This run uses the ASAP7 PDK with modified .lib files. The gates' delay, capacitance and power values were changed, so the results differ from those of the original ASAP7. The other PDK files (.lef, .gds, wire RC) are unchanged.

===== config.mk =====
export PLATFORM = asap7
export DESIGN_NAME = sigdel_adc_decim
export DESIGN_NICKNAME = d
export VERILOG_FILES = /design/src/rtl/sigdel_adc_decim.sv
export SDC_FILE = /design/constraint.sdc
export NUM_CORES = 1
export LEC_CHECK = 0
export BUFFER_PORTS_ARGS = -buffer_cell BUFx3_ASAP7_75t_R
export CORE_AREA = 1 1 23 23.2
export CORNER = TC
export CTS_BUF_LIST = BUFx2_ASAP7_75t_R BUFx4_ASAP7_75t_R BUFx8_ASAP7_75t_R
export DETAILED_ROUTE_END_ITERATION = 12
export DIE_AREA = 0 0 24 24.2
export PLACE_DENSITY_LB_ADDON = 0.3
export SYNTH_ARGS = -nofsm -noshare
export SYNTH_HDL_FRONTEND = slang
export SYNTH_SLANG_ARGS = --single-unit
export TC_NLDM_LIB_FILES = /design/modified/asap7sc7p5t_AO_RVT_TT_nldm_211120.lib /design/modified/asap7sc7p5t_INVBUF_RVT_TT_nldm_220122.lib /design/modified/asap7sc7p5t_OA_RVT_TT_nldm_211120.lib /design/modified/asap7sc7p5t_SIMPLE_RVT_TT_nldm_211120.lib /design/modified/asap7sc7p5t_SEQ_RVT_TT_nldm_220123.lib

===== constraint.sdc =====
# times in ps, capacitances in fF
create_clock -name clk -period 1035 [get_ports clk]
set_input_delay 51.75 -clock clk [delete_from_list [all_inputs] [get_ports clk]]
set_output_delay 51.75 -clock clk [all_outputs]
set_load 5 [all_outputs]

===== src/rtl/sigdel_adc_decim.sv =====
// CIC decimator that turns a 1-bit sigma-delta stream into signed PCM samples,
// followed by an arithmetic rescale and saturation to the output width.
module sigdel_adc_decim #(
    parameter int OSR    = 1024,
    parameter int CIC    = 2,
    parameter int BITLEN = 16
) (
    input  logic              clk,
    input  logic              rst,
    input  logic              ena,
    input  logic              in,
    output logic [BITLEN-1:0] out,
    output logic              out_valid,
    output logic              clip
);
    localparam int LOG2  = $clog2(OSR);
    localparam int ACC_W = 2 + CIC * LOG2;
    localparam int SHIFT = CIC * LOG2 - (BITLEN - 1);
    localparam int HI_W  = ACC_W - BITLEN + 1;

    logic [ACC_W-1:0]        w_x;
    logic [ACC_W-1:0]        r_integ     [CIC];
    logic [ACC_W-1:0]        w_integNext [CIC];
    logic [LOG2-1:0]         r_count;
    logic                    w_lastBit;
    logic [ACC_W-1:0]        r_combIn;
    logic                    r_capValid;
    logic [ACC_W-1:0]        r_delay     [CIC];
    logic [ACC_W-1:0]        w_comb      [CIC];
    logic [ACC_W-1:0]        r_combOut;
    logic                    r_combValid;
    logic signed [ACC_W-1:0] w_shifted;
    logic [HI_W-1:0]         w_hi;
    logic                    w_sat;
    logic [BITLEN-1:0]       w_satVal;

    assign w_x       = in ? ACC_W'(1) : {ACC_W{1'b1}};
    assign w_lastBit = ena && (r_count == LOG2'(OSR - 1));

    // Each integrator adds the freshly updated value of the stage before it,
    // so the captured sum already includes the window's final bit.
    always_comb begin
        w_integNext[0] = r_integ[0] + w_x;
        for (int k = 1; k < CIC; k++) begin
            w_integNext[k] = r_integ[k] + w_integNext[k-1];
        end
    end

    always_ff @(posedge clk or posedge rst) begin
        if (rst) begin
            for (int k = 0; k < CIC; k++) begin
                r_integ[k] <= '0;
            end
            r_count    <= '0;
            r_combIn   <= '0;
            r_capValid <= 1'b0;
        end else begin
            r_capValid <= w_lastBit;
            if (ena) begin
                for (int k = 0; k < CIC; k++) begin
                    r_integ[k] <= w_integNext[k];
                end
                r_count <= r_count + LOG2'(1);
            end
            if (w_lastBit) begin
                r_combIn <= w_integNext[CIC-1];
            end
        end
    end

    always_comb begin
        w_comb[0] = r_combIn - r_delay[0];
        for (int k = 1; k < CIC; k++) begin
            w_comb[k] = w_comb[k-1] - r_delay[k];
        end
    end

    always_ff @(posedge clk or posedge rst) begin
        if (rst) begin
            for (int k = 0; k < CIC; k++) begin
                r_delay[k] <= '0;
            end
            r_combOut   <= '0;
            r_combValid <= 1'b0;
        end else begin
            r_combValid <= r_capValid;
            if (r_capValid) begin
                r_delay[0] <= r_combIn;
                for (int k = 1; k < CIC; k++) begin
                    r_delay[k] <= w_comb[k-1];
                end
                r_combOut <= w_comb[CIC-1];
            end
        end
    end

    // Out of range exactly when the bits above the output sign bit disagree.
    assign w_shifted = $signed(r_combOut) >>> SHIFT;
    assign w_hi      = w_shifted[ACC_W-1:BITLEN-1];
    assign w_sat     = !((&w_hi) || !(|w_hi));
    assign w_satVal  = w_shifted[ACC_W-1] ? {1'b1, {(BITLEN-1){1'b0}}}
                                          : {1'b0, {(BITLEN-1){1'b1}}};

    always_ff @(posedge clk or posedge rst) begin
        if (rst) begin
            out       <= '0;
            clip      <= 1'b0;
            out_valid <= 1'b0;
        end else begin
            out_valid <= r_combValid;
            if (r_combValid) begin
                out  <= w_sat ? w_satVal : w_shifted[BITLEN-1:0];
                clip <= w_sat;
            end
        end
    end
endmodule


===== asap7_excerpts/config.mk =====
# From asap7/config.mk (excerpt)
# The design's config.mk overrides what is set with ?=.
export DONT_USE_CELLS          = *x1p*_ASAP7* *xp*_ASAP7*
export DONT_USE_CELLS          += SDF* ICG*
export MIN_ROUTING_LAYER       ?= M2
export MIN_CLK_ROUTING_LAYER   ?= M4
export MAX_ROUTING_LAYER       ?= M7

===== asap7_excerpts/tech.lef =====
# From asap7/lef/asap7_tech_1x_201209.lef (excerpt)
LAYER M2
  TYPE ROUTING ;
  DIRECTION HORIZONTAL ;
  WIDTH 0.018 ;
  PITCH 0.045 0.036 ;
END M2
LAYER M3
  TYPE ROUTING ;
  DIRECTION VERTICAL ;
  PITCH 0.036 ;
  WIDTH 0.018 ;
END M3
LAYER M4
  TYPE ROUTING ;
  DIRECTION HORIZONTAL ;
  PITCH 0.048 ;
  WIDTH 0.024 ;
END M4
LAYER M5
  TYPE ROUTING ;
  DIRECTION VERTICAL ;
  PITCH 0.048 ;
  WIDTH 0.024 ;
END M5
LAYER M6
  TYPE ROUTING ;
  DIRECTION HORIZONTAL ;
  PITCH 0.064 ;
  WIDTH 0.032 ;
END M6
LAYER M7
  TYPE ROUTING ;
  DIRECTION VERTICAL ;
  PITCH 0.064 ;
  WIDTH 0.032 ;
  TYPE ROUTING ;
  DIRECTION VERTICAL ;
END M7
# From asap7/lef/asap7sc7p5t_28_R_1x_220121a.lef (excerpt)
SITE asap7sc7p5t
  CLASS CORE ;
  SIZE 0.054 BY 0.270 ;
END asap7sc7p5t

===== asap7_excerpts/setRC.tcl =====
# From asap7/setRC.tcl (excerpt)
# kohm/um and fF/um, for estimates until the routed wires are extracted.
set_layer_rc -layer M2 -resistance 4.62311E-02 -capacitance 1.84542E-01
set_layer_rc -layer M3 -resistance 3.63251E-02 -capacitance 1.53955E-01
set_layer_rc -layer M4 -resistance 2.03083E-02 -capacitance 1.89434E-01
set_layer_rc -layer M5 -resistance 1.93005E-02 -capacitance 1.71593E-01
set_layer_rc -layer M6 -resistance 1.18619E-02 -capacitance 1.76146E-01
set_layer_rc -layer M7 -resistance 1.25311E-02 -capacitance 1.47030E-01
set_wire_rc -signal -resistance 3.23151E-02 -capacitance 1.73323E-01
set_wire_rc -clock -resistance 5.13971E-02 -capacitance 1.44549E-01

===== asap7_excerpts/modified/cells.lib =====
/* modified .lib (not the original values) */
/* An excerpt, not the whole library; the values are the modified ones that the flow read. Cells:
   for some kinds of gate, the type with the most instances after synthesis of run 1. Some cells of
   the worst setup path after layout of run 1 are included. Some of that path's arcs have their
   delay table, with only the index points near the path's slews and loads. Of an arc's conditions,
   only those that set its delay on the path are kept. The other tables are samples, cut to their
   first index points. All files have the units and conditions of the first. Other cells, attributes
   and tables are omitted. */
/* /design/modified/asap7sc7p5t_AO_RVT_TT_nldm_211120.lib (modified) */
library (asap7sc7p5t_AO_RVT_TT_nldm_211120) {
  delay_model : table_lookup;
  capacitive_load_unit (1,ff);
  leakage_power_unit : "1pW";
  time_unit : "1ps";
  voltage_unit : "1V";
  nom_voltage : 0.7;
  lu_table_template (delay_template_7x7_x1) {
    variable_1 : input_net_transition;
    variable_2 : total_output_net_capacitance;
  }
  cell (AO21x1_ASAP7_75t_R) {
    area : 0.08748;
    leakage_power () {
      value : 212.333;
    }
    pin (Y) {
      direction : output;
      function : "(A1 * A2) + (B)";
      max_capacitance : 46.08;
    }
    pin (A1) {
      direction : input;
      capacitance : 0.711712;
    }
    pin (A2) {
      direction : input;
      capacitance : 0.729626;
    }
    pin (B) {
      direction : input;
      capacitance : 0.730543;
    }
  }
  cell (AOI21x1_ASAP7_75t_R) {
    area : 0.11664;
    pin (Y) {
      direction : output;
      function : "(!A1 * !B) + (!A2 * !B)";
      max_capacitance : 23.04;
      timing () {
        related_pin : "A2";
        timing_sense : negative_unate;
        timing_type : combinational;
        cell_rise (delay_template_7x7_x1) {
          index_1 ("10, 20");
          index_2 ("0.36, 0.72");
          values ( \
            "11.5316, 13.1359", \
            "14.0901, 15.9514" \
          );
        }
      }
    }
    pin (A1) {
      direction : input;
      capacitance : 1.42403;
    }
    pin (A2) {
      direction : input;
      capacitance : 1.23301;
    }
    pin (B) {
      direction : input;
      capacitance : 1.45199;
    }
  }
}
/* /design/modified/asap7sc7p5t_INVBUF_RVT_TT_nldm_220122.lib (modified) */
library (asap7sc7p5t_INVBUF_RVT_TT_nldm_211120) {
  lu_table_template (delay_template_7x7_x1) {
    variable_1 : input_net_transition;
    variable_2 : total_output_net_capacitance;
  }
  cell (BUFx2_ASAP7_75t_R) {
    area : 0.0729;
    leakage_power () {
      value : 184.175;
    }
    pin (Y) {
      direction : output;
      function : "A";
      max_capacitance : 92.16;
    }
    pin (A) {
      direction : input;
      capacitance : 0.534279;
    }
  }
  cell (BUFx3_ASAP7_75t_R) {
    area : 0.08748;
    pin (Y) {
      direction : output;
      function : "A";
      max_capacitance : 92.16;
      timing () {
        related_pin : "A";
        timing_sense : positive_unate;
        timing_type : combinational;
        cell_rise (delay_template_7x7_x1) {
          index_1 ("40, 80, 160");
          index_2 ("1.44, 2.88, 5.76, 11.52");
          values ( \
            "28.4461, 31.1566, 35.8857, 44.6531", \
            "36.2785, 39.1365, 43.9095, 52.6836", \
            "46.5588, 49.7534, 54.7943, 63.5882" \
          );
        }
      }
    }
    pin (A) {
      direction : input;
      capacitance : 0.62959;
    }
  }
  cell (INVx1_ASAP7_75t_R) {
    area : 0.04374;
    leakage_power () {
      value : 116.13;
    }
    pin (Y) {
      direction : output;
      function : "!A";
      max_capacitance : 46.08;
      timing () {
        related_pin : "A";
        timing_sense : negative_unate;
        timing_type : combinational;
        cell_rise (delay_template_7x7_x1) {
          index_1 ("5, 10");
          index_2 ("0.72, 1.44");
          values ( \
            "9.80815, 13.9746", \
            "12.3531, 16.4946" \
          );
        }
      }
    }
    pin (A) {
      direction : input;
      capacitance : 0.675722;
    }
  }
}
/* /design/modified/asap7sc7p5t_OA_RVT_TT_nldm_211120.lib (modified) */
library (asap7sc7p5t_OA_RVT_TT_nldm_211120) {
  lu_table_template (delay_template_7x7_x1) {
    variable_1 : input_net_transition;
    variable_2 : total_output_net_capacitance;
  }
  cell (OA21x2_ASAP7_75t_R) {
    area : 0.10206;
    leakage_power () {
      value : 337.862;
    }
    pin (Y) {
      direction : output;
      function : "(A1 * B) + (A2 * B)";
      max_capacitance : 92.16;
    }
    pin (A1) {
      direction : input;
      capacitance : 0.771011;
    }
    pin (A2) {
      direction : input;
      capacitance : 0.812998;
    }
    pin (B) {
      direction : input;
      capacitance : 0.795989;
    }
  }
  cell (OA31x2_ASAP7_75t_R) {
    area : 0.2187;
    pin (Y) {
      direction : output;
      function : "(A1 * B1) + (A2 * B1) + (A3 * B1)";
      max_capacitance : 92.16;
      timing () {
        related_pin : "A1";
        timing_sense : positive_unate;
        timing_type : combinational;
        cell_fall (delay_template_7x7_x1) {
          index_1 ("40, 80");
          index_2 ("2.88, 5.76");
          values ( \
            "63.6903, 74.5261", \
            "72.7225, 83.9103" \
          );
        }
      }
    }
    pin (A1) {
      direction : input;
      capacitance : 1.22564;
    }
    pin (A2) {
      direction : input;
      capacitance : 1.23198;
    }
    pin (A3) {
      direction : input;
      capacitance : 1.47846;
    }
    pin (B1) {
      direction : input;
      capacitance : 0.697502;
    }
  }
}
/* /design/modified/asap7sc7p5t_SIMPLE_RVT_TT_nldm_211120.lib (modified) */
library (asap7sc7p5t_SIMPLE_RVT_TT_nldm_211120) {
  lu_table_template (delay_template_7x7_x1) {
    variable_1 : input_net_transition;
    variable_2 : total_output_net_capacitance;
  }
  power_lut_template (power_template_7x7_x1) {
    variable_1 : input_transition_time;
    variable_2 : total_output_net_capacitance;
  }
  cell (AND2x2_ASAP7_75t_R) {
    area : 0.08748;
    leakage_power () {
      value : 278.602;
    }
    pin (Y) {
      direction : output;
      function : "(A * B)";
      max_capacitance : 92.16;
      timing () {
        related_pin : "A";
        timing_sense : positive_unate;
        timing_type : combinational;
        cell_rise (delay_template_7x7_x1) {
          index_1 ("5, 10, 20");
          index_2 ("1.44, 2.88");
          values ( \
            "22.7611, 26.9582", \
            "24.1799, 28.3643", \
            "26.8839, 31.0612" \
          );
        }
      }
    }
    pin (A) {
      direction : input;
      capacitance : 0.478493;
    }
    pin (B) {
      direction : input;
      capacitance : 0.521059;
    }
  }
  cell (MAJx2_ASAP7_75t_R) {
    area : 0.13122;
    leakage_power () {
      value : 247.768;
    }
    pin (Y) {
      direction : output;
      function : "(A * B) + (A * C) + (B * C)";
      max_capacitance : 92.16;
      timing () {
        related_pin : "C";
        timing_sense : positive_unate;
        timing_type : combinational;
        when : "(!A * B)";
        cell_fall (delay_template_7x7_x1) {
          index_1 ("40, 80");
          index_2 ("1.44, 2.88, 5.76");
          values ( \
            "58.1784, 63.78, 73.0565", \
            "70.5329, 76.3939, 86.0515" \
          );
        }
      }
    }
    pin (A) {
      direction : input;
      capacitance : 0.824713;
    }
    pin (B) {
      direction : input;
      capacitance : 1.55624;
    }
    pin (C) {
      direction : input;
      capacitance : 1.32343;
    }
  }
  cell (NAND2x1_ASAP7_75t_R) {
    area : 0.08748;
    leakage_power () {
      value : 164.224;
    }
    pin (Y) {
      direction : output;
      function : "(!A) + (!B)";
      max_capacitance : 46.08;
      timing () {
        related_pin : "A";
        timing_sense : negative_unate;
        timing_type : combinational;
        cell_rise (delay_template_7x7_x1) {
          index_1 ("5, 10, 20");
          index_2 ("0.72, 1.44");
          values ( \
            "14.6317, 18.8112", \
            "17.0504, 21.3671", \
            "22.2085, 26.4438" \
          );
        }
      }
      internal_power () {
        related_pin : "B";
        rise_power (power_template_7x7_x1) {
          index_1 ("5, 10, 20");
          index_2 ("0.72, 1.44");
          values ( \
            "0.112459, 0.116933", \
            "0.108035, 0.11154", \
            "0.103658, 0.106325" \
          );
        }
      }
    }
    pin (A) {
      direction : input;
      capacitance : 1.25753;
    }
    pin (B) {
      direction : input;
      capacitance : 1.25772;
    }
  }
  cell (NOR2x1_ASAP7_75t_R) {
    area : 0.08748;
    leakage_power () {
      value : 115.709;
    }
    pin (Y) {
      direction : output;
      function : "(!A * !B)";
      max_capacitance : 46.08;
      timing () {
        related_pin : "A";
        timing_sense : negative_unate;
        timing_type : combinational;
        cell_rise (delay_template_7x7_x1) {
          index_1 ("5, 10");
          index_2 ("0.72, 1.44");
          values ( \
            "18.9921, 24.7334", \
            "22.069, 27.8556" \
          );
        }
      }
    }
    pin (A) {
      direction : input;
      capacitance : 1.1015;
    }
    pin (B) {
      direction : input;
      capacitance : 1.1189;
    }
  }
  cell (OR2x2_ASAP7_75t_R) {
    area : 0.08748;
    leakage_power () {
      value : 289.859;
    }
    pin (Y) {
      direction : output;
      function : "(A) + (B)";
      max_capacitance : 92.16;
    }
    pin (A) {
      direction : input;
      capacitance : 0.526986;
    }
    pin (B) {
      direction : input;
      capacitance : 0.541595;
    }
  }
  cell (OR4x1_ASAP7_75t_R) {
    area : 0.10206;
    pin (Y) {
      direction : output;
      function : "(A) + (B) + (C) + (D)";
      max_capacitance : 46.08;
      timing () {
        related_pin : "C";
        timing_sense : positive_unate;
        timing_type : combinational;
        cell_fall (delay_template_7x7_x1) {
          index_1 ("20, 40");
          index_2 ("2.88, 5.76");
          values ( \
            "97.4483, 119.097", \
            "104.964, 126.569" \
          );
        }
      }
    }
    pin (A) {
      direction : input;
      capacitance : 0.620022;
    }
    pin (B) {
      direction : input;
      capacitance : 0.573929;
    }
    pin (C) {
      direction : input;
      capacitance : 0.569688;
    }
    pin (D) {
      direction : input;
      capacitance : 0.589921;
    }
  }
  cell (TIEHIx1_ASAP7_75t_R) {
    area : 0.04374;
    leakage_power () {
      value : 1.4117;
    }
    pin (H) {
      direction : output;
      function : "1";
    }
  }
  cell (XNOR2x2_ASAP7_75t_R) {
    area : 0.16038;
    leakage_power () {
      value : 248.364;
    }
    pin (Y) {
      direction : output;
      function : "(A * B) + (!A * !B)";
      max_capacitance : 92.16;
      internal_power () {
        related_pin : "B";
        when : "!A";
        rise_power (power_template_7x7_x1) {
          index_1 ("5, 10, 20");
          index_2 ("1.44, 2.88, 5.76");
          values ( \
            "0.26933, 0.273641, 0.277877", \
            "0.267153, 0.271285, 0.275366", \
            "0.263946, 0.268078, 0.272391" \
          );
        }
      }
    }
    pin (A) {
      direction : input;
      capacitance : 1.32281;
    }
    pin (B) {
      direction : input;
      capacitance : 1.27887;
    }
  }
  cell (XOR2x2_ASAP7_75t_R) {
    area : 0.16038;
    pin (Y) {
      direction : output;
      function : "(A * !B) + (!A * B)";
      max_capacitance : 92.16;
      timing () {
        related_pin : "B";
        timing_sense : positive_unate;
        timing_type : combinational;
        when : "!A";
        cell_fall (delay_template_7x7_x1) {
          index_1 ("10, 20, 40, 80");
          index_2 ("1.44, 2.88, 5.76");
          values ( \
            "34.0107, 38.459, 45.7373", \
            "37.27, 41.722, 48.9876", \
            "43.2965, 47.763, 55.0432", \
            "52.7279, 57.4393, 64.96" \
          );
        }
      }
    }
    pin (A) {
      direction : input;
      capacitance : 1.25234;
    }
    pin (B) {
      direction : input;
      capacitance : 1.32196;
    }
  }
}
/* /design/modified/asap7sc7p5t_SEQ_RVT_TT_nldm_220123.lib (modified) */
library (asap7sc7p5t_SEQ_RVT_TT_nldm_220123) {
  lu_table_template (delay_template_7x7) {
    variable_1 : input_net_transition;
    variable_2 : total_output_net_capacitance;
  }
  power_lut_template (passive_power_template_7x1) {
    variable_1 : input_transition_time;
  }
  cell (DFFASRHQNx1_ASAP7_75t_R) {
    area : 0.37908;
    leakage_power () {
      value : 441.489;
    }
    pin (QN) {
      direction : output;
      function : "IQN";
      max_capacitance : 46.08;
      timing () {
        related_pin : "CLK";
        timing_sense : non_unate;
        timing_type : rising_edge;
        cell_rise (delay_template_7x7) {
          index_1 ("20, 40");
          index_2 ("5.76, 11.52");
          values ( \
            "90.9328, 117.176", \
            "96.9571, 123.174" \
          );
        }
      }
    }
    pin (CLK) {
      direction : input;
      capacitance : 0.472157;
      internal_power () {
        when : "(!D * !RESETN * !SETN * !QN)";
        rise_power (passive_power_template_7x1) {
          index_1 ("5, 10, 20");
          values ( \
            "0.165549, 0.163747, 0.160721" \
          );
        }
      }
    }
    pin (D) {
      direction : input;
      capacitance : 0.572913;
    }
    pin (RESETN) {
      direction : input;
      capacitance : 0.754586;
    }
    pin (SETN) {
      direction : input;
      capacitance : 1.10104;
    }
    ff (IQN,IQNN) {
      clear : "!SETN";
      clocked_on : "CLK";
      next_state : "!D";
      preset : "!RESETN";
    }
  }
}

(results with the modified .lib)
; ---- Word-level counts from Yosys, hierarchy flattened
; Cells that the tools add are included.
[word_totals]
regBits = 162
inputBits = 4
output_inout_bits = 18
wordCells = 27
[classes]
addsub = 5
eq_ne = 1
mux = 3
n_reduce_logical = 6
[op_table]
columns = operator, n
row1 = $add A22 B22 Y22, 2
row2 = $sub A22 B22 Y22, 2
row3 = $mux W16, 2
row4 = $mux W22, 1
row5 = $add A10 B1 Y10 const B, 1
row6 = $eq A10 B10 Y1 const B, 1
row7 = $logic_not A1 Y1, 2
row8 = $reduce_and A2 Y1, 1
row9 = $reduce_or A2 Y1, 1
row10 = $logic_and A1 B1 Y1, 1
row11 = $logic_or A1 B1 Y1, 1

; ---- Logic depth before layout (Yosys ltp)
; Gate-level depths: netlist of run 1.
[logic_depth]
word_depth = 4
ltp_mapped = 18
ltp_nobuf = 14

; ---- Worst setup path after synthesis of run 1
; OpenSTA, ideal clock, no wires.
[synth_timing]
path_kind = flip-flop to flip-flop
startpoint = register r_integ[23] (netlist name)
endpoint = register r_integ[20] (netlist name)
setup_ps = 30.4
arrival_ps = 1072.1
required_ps = 1004.6
path_slack_ps = -67.5
path_stages_with_launch = 13
path_buffers = 0
synth_period_minus_slack_ps = 1102.5
path_cell_list = DFFASRHQNx1 -> FAx1 -> FAx1 -> FAx1 -> FAx1 -> MAJx2 -> OA221x2 -> OA211x2 -> OR4x1 -> OA31x2 -> OA211x2 -> XOR2x2 -> AOI21x1
[synth_rtl]
columns = item, line_no
row1 = start: declaration, 22  ; logic [ACC_W-1:0] r_integ [CIC];
row2 = start signal: indexed assignment, 61  ; r_integ[k] <= w_integNext[k];

; ---- Use of the excerpt's cells after synthesis of run 1
[synth_cell_usage]
columns = cell_type, n, area_um2
row1 = DFFASRHQNx1, 157, 59.516
row2 = NAND2x1, 139, 12.160
row3 = AND2x2, 117, 10.235
row4 = INVx1, 110, 4.811
row5 = AO21x1, 103, 9.010
row6 = OA21x2, 99, 10.104
row7 = XNOR2x2, 93, 14.915
row8 = BUFx2, 70, 5.103
row9 = MAJx2, 47, 6.167
row10 = XOR2x2, 41, 6.576
row11 = NOR2x1, 41, 3.587
row12 = AOI21x1, 36, 4.199
row13 = OR2x2, 36, 3.149
row14 = OR4x1, 23, 2.347
row15 = OA31x2, 12, 2.624
row16 = BUFx3, 3, 0.262
row17 = TIEHIx1, 1, 0.044
row18 = types not in the excerpt (31), 277, 35.706
row19 = all cells, 1405, 190.517

; ---- Slew, load and delay along the final worst setup path of run 1
; Loads are pin plus wire capacitance. Wire resistance can move a delay away from a plain table lookup.
[layout_path_start]
path_kind = flip-flop to flip-flop
launch_clock_arrival_ps = 75.1
[layout_path_arcs]
columns = cell_type, arc, edges, input_wire_delay_ps, in_slew_ps, load_fF, arc_delay_ps, t_out_ps
row1 = DFFASRHQNx1, CLK->QN, rise->rise, 0.0, 20.6, 6.76, 95.5, 170.6
row2 = FAx1, A->CON, rise->fall, 0.3, 79.3, 2.85, 69.7, 240.6
row3 = FAx1, CON->SN, fall->rise, 0.0, 88.4, 1.45, 59.8, 300.5
row4 = BUFx3, A->Y, rise->rise, 0.1, 96.4, 2.65, 40.7, 341.3
row5 = FAx1, A->CON, rise->fall, 0.3, 16.6, 2.09, 40.8, 382.5
row6 = FAx1, CI->CON, fall->rise, 0.1, 77.4, 0.70, 59.4, 442.0
row7 = BUFx3, A->Y, rise->rise, 0.0, 79.9, 3.55, 40.1, 482.1
row8 = FAx1, A->CON, rise->fall, 0.5, 18.9, 2.04, 41.3, 523.9
row9 = MAJx2, C->Y, fall->fall, 0.1, 75.6, 2.28, 72.5, 596.5
row10 = OA221x2, B2->Y, fall->fall, 0.2, 26.3, 2.91, 77.6, 674.3
row11 = OA211x2, A2->Y, fall->fall, 0.3, 35.6, 0.73, 71.8, 746.5
row12 = OR4x1, C->Y, fall->fall, 0.1, 25.2, 3.54, 104.1, 850.6
row13 = OA31x2, A1->Y, fall->fall, 0.7, 67.3, 3.15, 70.7, 922.0
row14 = OA211x2, A1->Y, fall->fall, 0.5, 36.2, 1.34, 71.7, 994.2
row15 = XOR2x2, B->Y, fall->fall, 0.1, 27.4, 2.62, 43.1, 1037.4
row16 = AOI21x1, A2->Y, fall->rise, 0.2, 19.9, 0.60, 15.3, 1052.9
[layout_capture]
arrival_ps = 1052.9
required_ps = 1086.5
path_slack_ps = 33.5

(results with the modified .lib)
==> flow_metrics.tcl, run 1 <==
set metrics [dict create \
    yosys.area_share.simple_pct 23.7 \
    total_leakage_power_nw 221 \
    die_h_um 24.2 \
    grt_max_degree 103 \
    period_share_pct 96.8 \
    finalClockSkew_ps 5.88 \
    cp.required_ps 1086 \
    reg2regPathDepth 14 \
    grt_pass1_wl_mm 5.45 \
    drt_iter0_markers 324 \
    syn_area_per_cell_um2 0.136 \
    drive_above_1_share_pct 36.5 \
    startpoint "r_integ[23]" \
    ys_seq_elements 157 \
    grt-ovfl-total 0 \
    dr_wl_m4_um 145 \
    fp-row-count 81 \
    r2r-end "r_combIn[20]" \
    synth_comb_area_leader "simple AND/OR/NAND/NOR gates" \
    die_w_um 24 \
    drc 0 \
    path_clk_slew_ps 24 \
    power.density_nw_per_um2 5080 \
    peakVddDrop_mv 1.79 \
    wl_m2_mm 1.40 \
    worstPathArrival_ps 1053 \
    synthXorXnorAreaFrac_pct 11.3 \
    syn2layout_area_growth_pct 6.62 \
    holdWs_ps 10.9 \
    antenna_cells 0 \
    ys_seq_area_share_pct 31.2 \
    hpwl_mm 2.55 \
    die-area_um2 581 \
    worstSetupPathType "reg -> reg" \
    hold_violations 0 \
    fin_area_um2 203 \
    ys.warnings.count 1 \
    tritoncts "done" \
    htreeDepth 4 \
    drtPass1Iterations 4 \
    num_io_pins 22 \
    final_nets 1544 \
    max_slew_margin_pct 19.0 \
    core_area_um2 479 \
    start_kind "flip-flop" \
    cp_max_fo 6 \
    post_drt_wl_per_cell_um 1.98 \
    clk_latency_ps 76 \
    rsz0062_at_grt "no" \
    clock-sinks 157 \
    clk_path_buf_depth 2 \
    track_usage_pct 7.08 \
    vias_per_cell 7.27 \
    end_kind "flip-flop" \
    grt_pass1_vias 11282 \
    cap_viol_max_count 0 \
    synth_area_um2 191 \
    worst_slew_pin_slew_ps 259 \
    vias 12429 \
    syn_inst 1405 \
    min_period_ps 1001 \
    hold_path_class "in -> async" \
    topRoutingLayerUsed "M5" \
    io_buffers 21 \
    placedInstanceArea_um2 198 \
    r2r_setup_slack_ps 34 \
    ant_nets 0 \
    cts_root_buffer "BUFx8" \
    cts_made_buffers 17 \
    clock.fmax_mhz 999 \
    totalWireLength_mm 3.38 \
    setup_viol_count_final 0 \
    status "complete, no violations" \
    slew_violations 0 \
    reg2reg_from "r_integ[23]" \
    wl_m3_mm 1.81 \
    initial_core_util_pct 39.7 \
    synth_compound_area_share_pct 23.5 \
    synthAdderAreaFrac_pct 3.77 \
    cts_hold_buf 0 \
    synth_cell_types 48 \
    globalplace.congestion 0.564 \
    fillers 2331 \
]
==> repair_timing <==
item / 4_1_cts / 5_1_grt
setup endpoints to repair: 12 / 4
pin swaps: 2 / 1
resized for setup: 0 / 0
gates cloned: 0 / 0
setup buffers: 3 / 0
==> synth_stat cells, drive strengths merged <==
master,n,share of area (%)
INV,113,2.7
OR4,23,1.2
OAI21,21,1.3
OR3,31,1.4
AOI221,6,0.64
OA221,1,0.12
OA21,99,5.3
BUF,88,3.9
MAJ,47,3.2
AO33,1,0.077
OR5,6,0.37
AND3,38,1.7
AO31,10,1.2
OR2,37,1.7
FA,5,0.54
OAI22,4,0.31
AOI211,14,1.3
TIEHI,1,0.023
AO211,5,0.61
AND5,6,0.37
AO221,14,1.1
AO21,103,4.7
OA22,4,0.31
DFFASRHQN,157,31
AND2,117,5.4
NOR3,8,0.67
AO222,1,0.092
NAND3,11,0.93
OA211,17,1.0
XNOR2,93,7.8
NAND2,139,6.4
NOR2,41,1.9
AO22,14,0.96
AOI21,36,2.2
XOR2,41,3.5
OA31,12,1.4
AND4,29,1.6
AO32,7,0.43
AOI22,5,0.38
==> power breakdown <==
| part | switching, mW | internal, mW | total [mW] |
|---|---|---|---|
| clock | 0.0766 | 0.0389 | 0.116 |
| sequential | 0.0778 | 0.134 | 0.212 |
| combinational | 0.440 | 0.266 | 0.705 |
==> per-layer routing <==
metal | GRT usage, % | up-vias
M7 | 0 | -
M6 | 0 | 0
M5 | 0.931 | 0
M4 | 1.63 | 24
M3 | 15.6 | 338
M2 | 16.0 | 7154
M1 | - | 4913
==> cells in the final DEF (no fill, tap or decap), types with 38 or more instances in the layout <==
cell type | synthesis | routed
NAND2x1 | 139 | 139
AND2x2 | 117 | 117
AO21x1 | 103 | 103
MAJx2 | 47 | 47
XOR2x2 | 41 | 41
BUFx3 | 3 | 41
OA21x2 | 99 | 99
INVx1 | 110 | 108
XNOR2x2 | 93 | 93
DFFASRHQNx1 | 157 | 157
AND3x1 | 38 | 38
TIEHIx1 | 1 | 157
NOR2x1 | 41 | 41
==> sequential cells by signal, summed over array words and instances (netlist names) <==
register / count
out_valid: 1
r_delay: 44
clip: 1
r_integ: 44
r_count: 10
r_capValid: 1
r_combOut: 17
r_combValid: 1
r_combIn: 22
out: 16
==> cells by family (layout without fill, tap and decap cells) <==
kind of cell | count (synthesis) | count (layout)
XOR/XNOR | 134 | 134
buffers and inverters | 201 | 188
adder cells (fa/ha/maj) | 52 | 52
flip-flops | 157 | 157
AND/OR/NAND/NOR | 486 | 486
other | 1 | 157
AO/OA/AOI/OAI | 374 | 374
==> through the flow <==
stage	utilization [%]	setup slack, ps	TNS (ps)	power, mW	cells
after floorplan	-	-31.9	-142	0.852	1561
after global placement	41.4	-65.2	-493	0.909	1675
after detailed placement	41.4	-68.9	-546	0.915	1675
after CTS	42.4	23.0	0	1.04	1710
after global routing	42.4	7.57	0	1.08	1710
final	42.4	33.5	0	1.03	1710
==> how the worst max path moves through the flow <==
stage                         to  slack, ps  depth (start not counted)
floorplan            r_integ[20]        -32                         12
global placement     r_integ[20]        -65                         13
detailed placement   r_integ[20]        -69                         13
CTS                 r_combIn[20]         23                         14
global route        r_combIn[20]          8                         14
finish              r_combIn[20]         34                         14
==> worst max-delay path: stages (launching register included) <==
cell and delay, ps:
DFFASRHQNx1 96, FAx1 130, BUFx3 41, FAx1 41, FAx1 59, BUFx3 40
FAx1 41, MAJx2 73, OA221x2 78, OA211x2 72, OR4x1 104, OA31x2 71
OA211x2 72, XOR2x2 43, AOI21x1 15
==> layout make-up <==
cell class / count / area, um2 / share of cell area [%]
clock inverters: 14 / 1.46 / 0.718
tie cells: 157 / 6.87 / 3.38
clock buffers: 18 / 3.05 / 1.50
flip-flops and latches: 157 / 59.5 / 29.3
well taps: 162 / 4.72 / 2.33
multi-input cells: 1046 / 118 / 58.3
repair buffers: 43 / 3.94 / 1.94
inverters: 113 / 5.12 / 2.52
Note: power is estimated with default switching activity, not from simulation.
==> run 2: changes to the inputs <==
Settings changed: BUFFER_PORTS_ARGS -buffer_cell BUFx3_ASAP7_75t_R to default, DONT_BUFFER_PORTS from default to 1.
Clock period 1035 ps to 1200 ps, I/O delays scaled along.
(results with the modified .lib)
==> flow_metrics.tcl, run 2 (same netlist as run 1, synthesis figures left out) <==
set metrics [dict create \
    status "complete, no violations" \
    cap_viol_max_count 0 \
    setup_viol_count_final 0 \
    vias_per_cell 7.27 \
    peakVddDrop_mv 1.27 \
    final_cell_mix "DFFASRHQNx1, TIEHIx1, NAND2x1" \
    worstSetupPathType "reg -> reg" \
    final_core_utilization_pct 41.7 \
    critPathBufInv 1 \
    post_drt_wl_per_cell_um 2.03 \
    track_usage_pct 7.18 \
    clock-sinks 157 \
    reg_top3 "r_delay (44), r_integ (44), r_combIn (22)" \
    clk_path_buf_depth 2 \
    core_area_um2 479 \
    cts_root_buffer "BUFx8" \
    power.density_nw_per_um2 4440 \
    drtPass1Iterations 4 \
    path_clk_slew_ps 21 \
    reg2reg_from "r_integ[22]" \
    cts_resized 0 \
    clock.fmax_mhz 927 \
    min_period_ps 1079 \
    final_nets 1512 \
    clk_latency_ps 75 \
    start_kind "flip-flop" \
    critical_path.cell_chain "FAx1 -> BUFx3 -> FAx1 -> FAx1 -> FAx1 -> MAJx2 -> OA221x2 -> OA211x2 -> OR4x1 -> OA31x2 -> OA211x2 -> XOR2x2 -> AOI21x1" \
    finalClockSkew_ps 5.87 \
    crit_path_max_incr_delay_ps 122 \
    placedInstanceArea_um2 196 \
    die_w_um 24 \
    die_h_um 24.2 \
    cts_made_buffers 17 \
    max_slew_margin_pct 12.8 \
    slew_violations 0 \
    drt_iter0_markers 268 \
    fin_tns_setup_ps 0 \
    period_share_pct 89.9 \
    worstPathArrival_ps 1127 \
    crit_path_top_delay_cell "FAx1" \
    worst_slew_pin_slew_ps 279 \
    cpLargestDelayFamily "adder cells" \
    antenna_cells 0 \
    initial_core_util_pct 39.7 \
    totalWireLength_mm 3.41 \
    ant_nets 0 \
    fin_area_um2 200 \
    r2r_setup_slack_ps 121 \
    grt_pass1_vias 11231 \
    vias 12197 \
    drc 0 \
    grt_max_degree 118 \
    drive_above_1_share_pct 35.2 \
    htreeDepth 4 \
    tritoncts "done" \
    r2r-end "r_combIn[20]" \
    final_cells 1678 \
    cp.required_ps 1249 \
    io_buffers 0 \
    globalplace.congestion 0.548 \
    rsz0062_at_grt "no" \
    reg2regPathDepth 13 \
    die-area_um2 581 \
    crit_top_cell "FAx1" \
    syn2layout_area_growth_pct 4.98 \
    num_io_pins 22 \
    end_kind "flip-flop" \
    grt-ovfl-total 0 \
    hpwl_mm 2.56 \
    grt_pass1_wl_mm 5.50 \
    total_leakage_power_nw 215 \
    hold_path_class "in -> async" \
    cp_max_fo 7 \
    hold_violations 0 \
    fp-row-count 81 \
    place_inst 1643 \
]
[run 2: changes by cell type in the layout (fill, tap and decap cells not counted), sizes merged]
cell     delta
BUF        -31
CKINVDC     -1
[run 2: metrics by stage]
step	power, mW	hold WS [ps]	setup WS (ps)
3_5_place_dp	0.792	66.1	15.7
5_1_grt	0.929	7.51	87.5
4_1_cts	0.892	4.03	9.24
6_report	0.889	9.38	121
2_1_floorplan	0.735	77.6	97.5
3_3_place_gp	0.786	65.5	37.1
[run 2: area by class of cell]
type	instances	area, um2
Clock buffer	19	3.22
Clock inverter	13	1.05
Fill cell	2326	279
Inverter	113	5.12
Multi-Input combinational cell	1046	118
Sequential cell	157	59.5
Tap cell	162	4.72
Tie cell	157	6.87
Timing Repair Buffer	11	1.05
[run 2: what timing repair did]
action                                  in CTS  in global routing
hold buffers                                 2                  0
endpoints found under the setup margin       0                 10
setup buffers                                0                  1
hold endpoints to repair                    57                  0
[run 2: layer usage]
metal / part of all wire [%] / global-route usage [%] / wire (um)
M6: 0 / 0 / 0
M4: 5.0 / 1.61 / 169
M5: 0.85 / 1.10 / 29
M2: 40 / 16.2 / 1380
M3: 54 / 15.8 / 1830
M7: 0 / 0 / 0
[run 2: how the worst max path moves through the flow]
stage / start / end / slack (ps) / cells past startpoint
after floorplan: r_integ[23] / r_integ[20] / 97 / 12
after global placement: r_integ[22] / r_integ[20] / 37 / 12
after detailed placement: r_integ[22] / r_integ[20] / 16 / 12
after CTS: r_integ[22] / r_combIn[20] / 9 / 12
after global routing: r_integ[22] / r_combIn[20] / 87 / 13
final: r_integ[22] / r_combIn[20] / 121 / 13
[run 2: worst register-to-register path, stage delays in order (launching register included)]
cell	delay, ps
DFFASRHQNx1	103
FAx1	122
BUFx3	41
FAx1	47
FAx1	99
FAx1	95
MAJx2	90
OA221x2	78
OA211x2	71
OR4x1	104
OA31x2	71
OA211x2	73
XOR2x2	43
AOI21x1	16
[run 2: power by group]
| group | internal, mW | switching [mW] | leakage (nW) |
|---|---|---|---|
| sequential | 0.116 | 0.0721 | 41.5 |
| clock | 0.0345 | 0.0634 | 8.56 |
| combinational | 0.223 | 0.380 | 165 |
==> run 3: changes to the inputs <==
Settings changed: CELL_PAD_IN_SITES_DETAIL_PLACEMENT from default to 0, CELL_PAD_IN_SITES_GLOBAL_PLACEMENT from default to 1.
(results with the modified .lib)
==> flow_metrics.tcl, run 3 (same netlist as run 1, synthesis figures left out) <==
set metrics [dict create \
    final_cell_mix "DFFASRHQNx1, TIEHIx1, NAND2x1" \
    crit_path_max_incr_delay_ps 175 \
    placedInstanceArea_um2 195 \
    hpwl_mm 2.49 \
    cts_made_buffers 17 \
    core_area_um2 479 \
    fin_tns_setup_ps 0 \
    worstPathArrival_ps 1211 \
    drc 0 \
    drtPass1Iterations 4 \
    startpoint "r_integ[22]" \
    fillers 2406 \
    clock.fmax_mhz 862 \
    reg2reg_from "r_integ[22]" \
    fin_area_um2 200 \
    cpLargestDelayFamily "adder cells" \
    tritoncts "done" \
    cts_setup_buffers 0 \
    totalWireLength_mm 3.36 \
    start_kind "flip-flop" \
    hold_path_class "in -> async" \
    crit_top_cell "FAx1" \
    grt_pass1_vias 11126 \
    clock-sinks 157 \
    holdWs_ps 11.3 \
    slew_violations 0 \
    cap_viol_max_count 0 \
    grt-ovfl-total 0 \
    ant_nets 0 \
    p_total_mw 0.876 \
    track_usage_pct 7.16 \
    clk_path_buf_depth 2 \
    drt_iter0_markers 225 \
    cts_root_buffer "BUFx8" \
    htreeDepth 4 \
    path_clk_slew_ps 20 \
    finalClockSkew_ps 5.89 \
    peakVddDrop_mv 1.42 \
    hold_violations 0 \
    post_drt_wl_per_cell_um 2.00 \
    reg_top3 "r_delay (44), r_integ (44), r_combIn (22)" \
    antenna_cells 0 \
    vias_per_cell 7.24 \
    grt_max_degree 72 \
    cp_max_fo 7 \
    io_buffers 0 \
    setup_viol_count_final 0 \
    num_io_pins 22 \
    cp.required_ps 1250 \
    die_w_um 24 \
    power.density_nw_per_um2 4370 \
    status "complete, no violations" \
    clk_latency_ps 76 \
    globalplace.congestion 0.530 \
    min_period_ps 1160 \
    vias 12149 \
    grt_pass1_wl_mm 5.47 \
    worstSetupPathType "reg -> reg" \
    drive_above_1_share_pct 35.2 \
    initial_core_util_pct 39.7 \
    die-area_um2 581 \
    critPathBufInv 0 \
    final_nets 1513 \
    critical_path.cell_chain "FAx1 -> FAx1 -> FAx1 -> FAx1 -> MAJx2 -> OA221x2 -> OA211x2 -> OR4x1 -> OA31x2 -> OA211x2 -> XOR2x2 -> AOI21x1" \
    max_slew_margin_pct 15.8 \
    die_h_um 24.2 \
    total_leakage_power_nw 216 \
    final_core_utilization_pct 41.8 \
    fp-row-count 81 \
    rsz0062_at_grt "no" \
    end_kind "flip-flop" \
    cts_resized 0 \
    syn2layout_area_growth_pct 5.16 \
    crit_path_top_delay_cell "FAx1" \
    period_share_pct 96.7 \
    worst_slew_pin_slew_ps 269 \
]
==> run 3: changes by cell type in the layout (fill, tap and decap cells not counted), sizes merged <==
cell	change
CKINVDC	+1
==> run 3: final timing paths <==
| kind | to | slack [ps] | cells after the start |
|---|---|---|---|
| min reg2reg | r_combOut[6] | 81 | 1 |
| max in group asynchronous | r_combOut[21] | 887 | 4 |
| max | r_combIn[20] | 40 | 12 |
| max reg2reg | r_combIn[20] | 40 | 12 |
| min in group clk | r_integ[26] | 14 | 2 |
| min | r_integ[23] | 11 | 2 |
==> run 3: metal layers <==
metal / GRT usage, % / share of wire [%] / vias up / wire (um)
M1: - / - / 4851 / -
M2: 16.5 / 43 / 7008 / 1440
M3: 15.1 / 52 / 258 / 1760
M4: 1.54 / 3.4 / 32 / 115
M5: 1.69 / 1.3 / 0 / 45
M6: 0 / 0 / 0 / 0
M7: 0 / 0 / - / 0
==> run 3: final cells by class <==
cell class              count  area [um2]  share of cell area [%]
tie cells                 157        6.87                    3.43
multi-input cells        1046         118                    59.1
clock buffers              18        3.15                    1.57
repair buffers             12        1.05                   0.524
clock inverters            14        1.46                   0.728
inverters                 113        5.12                    2.55
flip-flops and latches    157        59.5                    29.7
well taps                 162        4.72                    2.36
==> run 3: timing repair <==
action,CTS,global route
endpoints found under the hold margin,58,0
setup endpoints to repair,0,2
hold buffers,4,0
==> run 3: where the power goes <==
group | switching [mW] | internal (mW) | total [mW] | leakage, nW
Clock | 0.0656 | 0.0348 | 0.100 | 9.14
Combinational | 0.367 | 0.222 | 0.589 | 165
Sequential | 0.0713 | 0.116 | 0.187 | 41.5
==> run 3: stage by stage <==
stage	cells	setup slack [ps]
2_1_floorplan	1561	97.5
3_3_place_gp	1643	30.5
3_5_place_dp	1643	21.3
4_1_cts	1679	14.9
5_1_grt	1679	0.945
6_report	1679	39.6
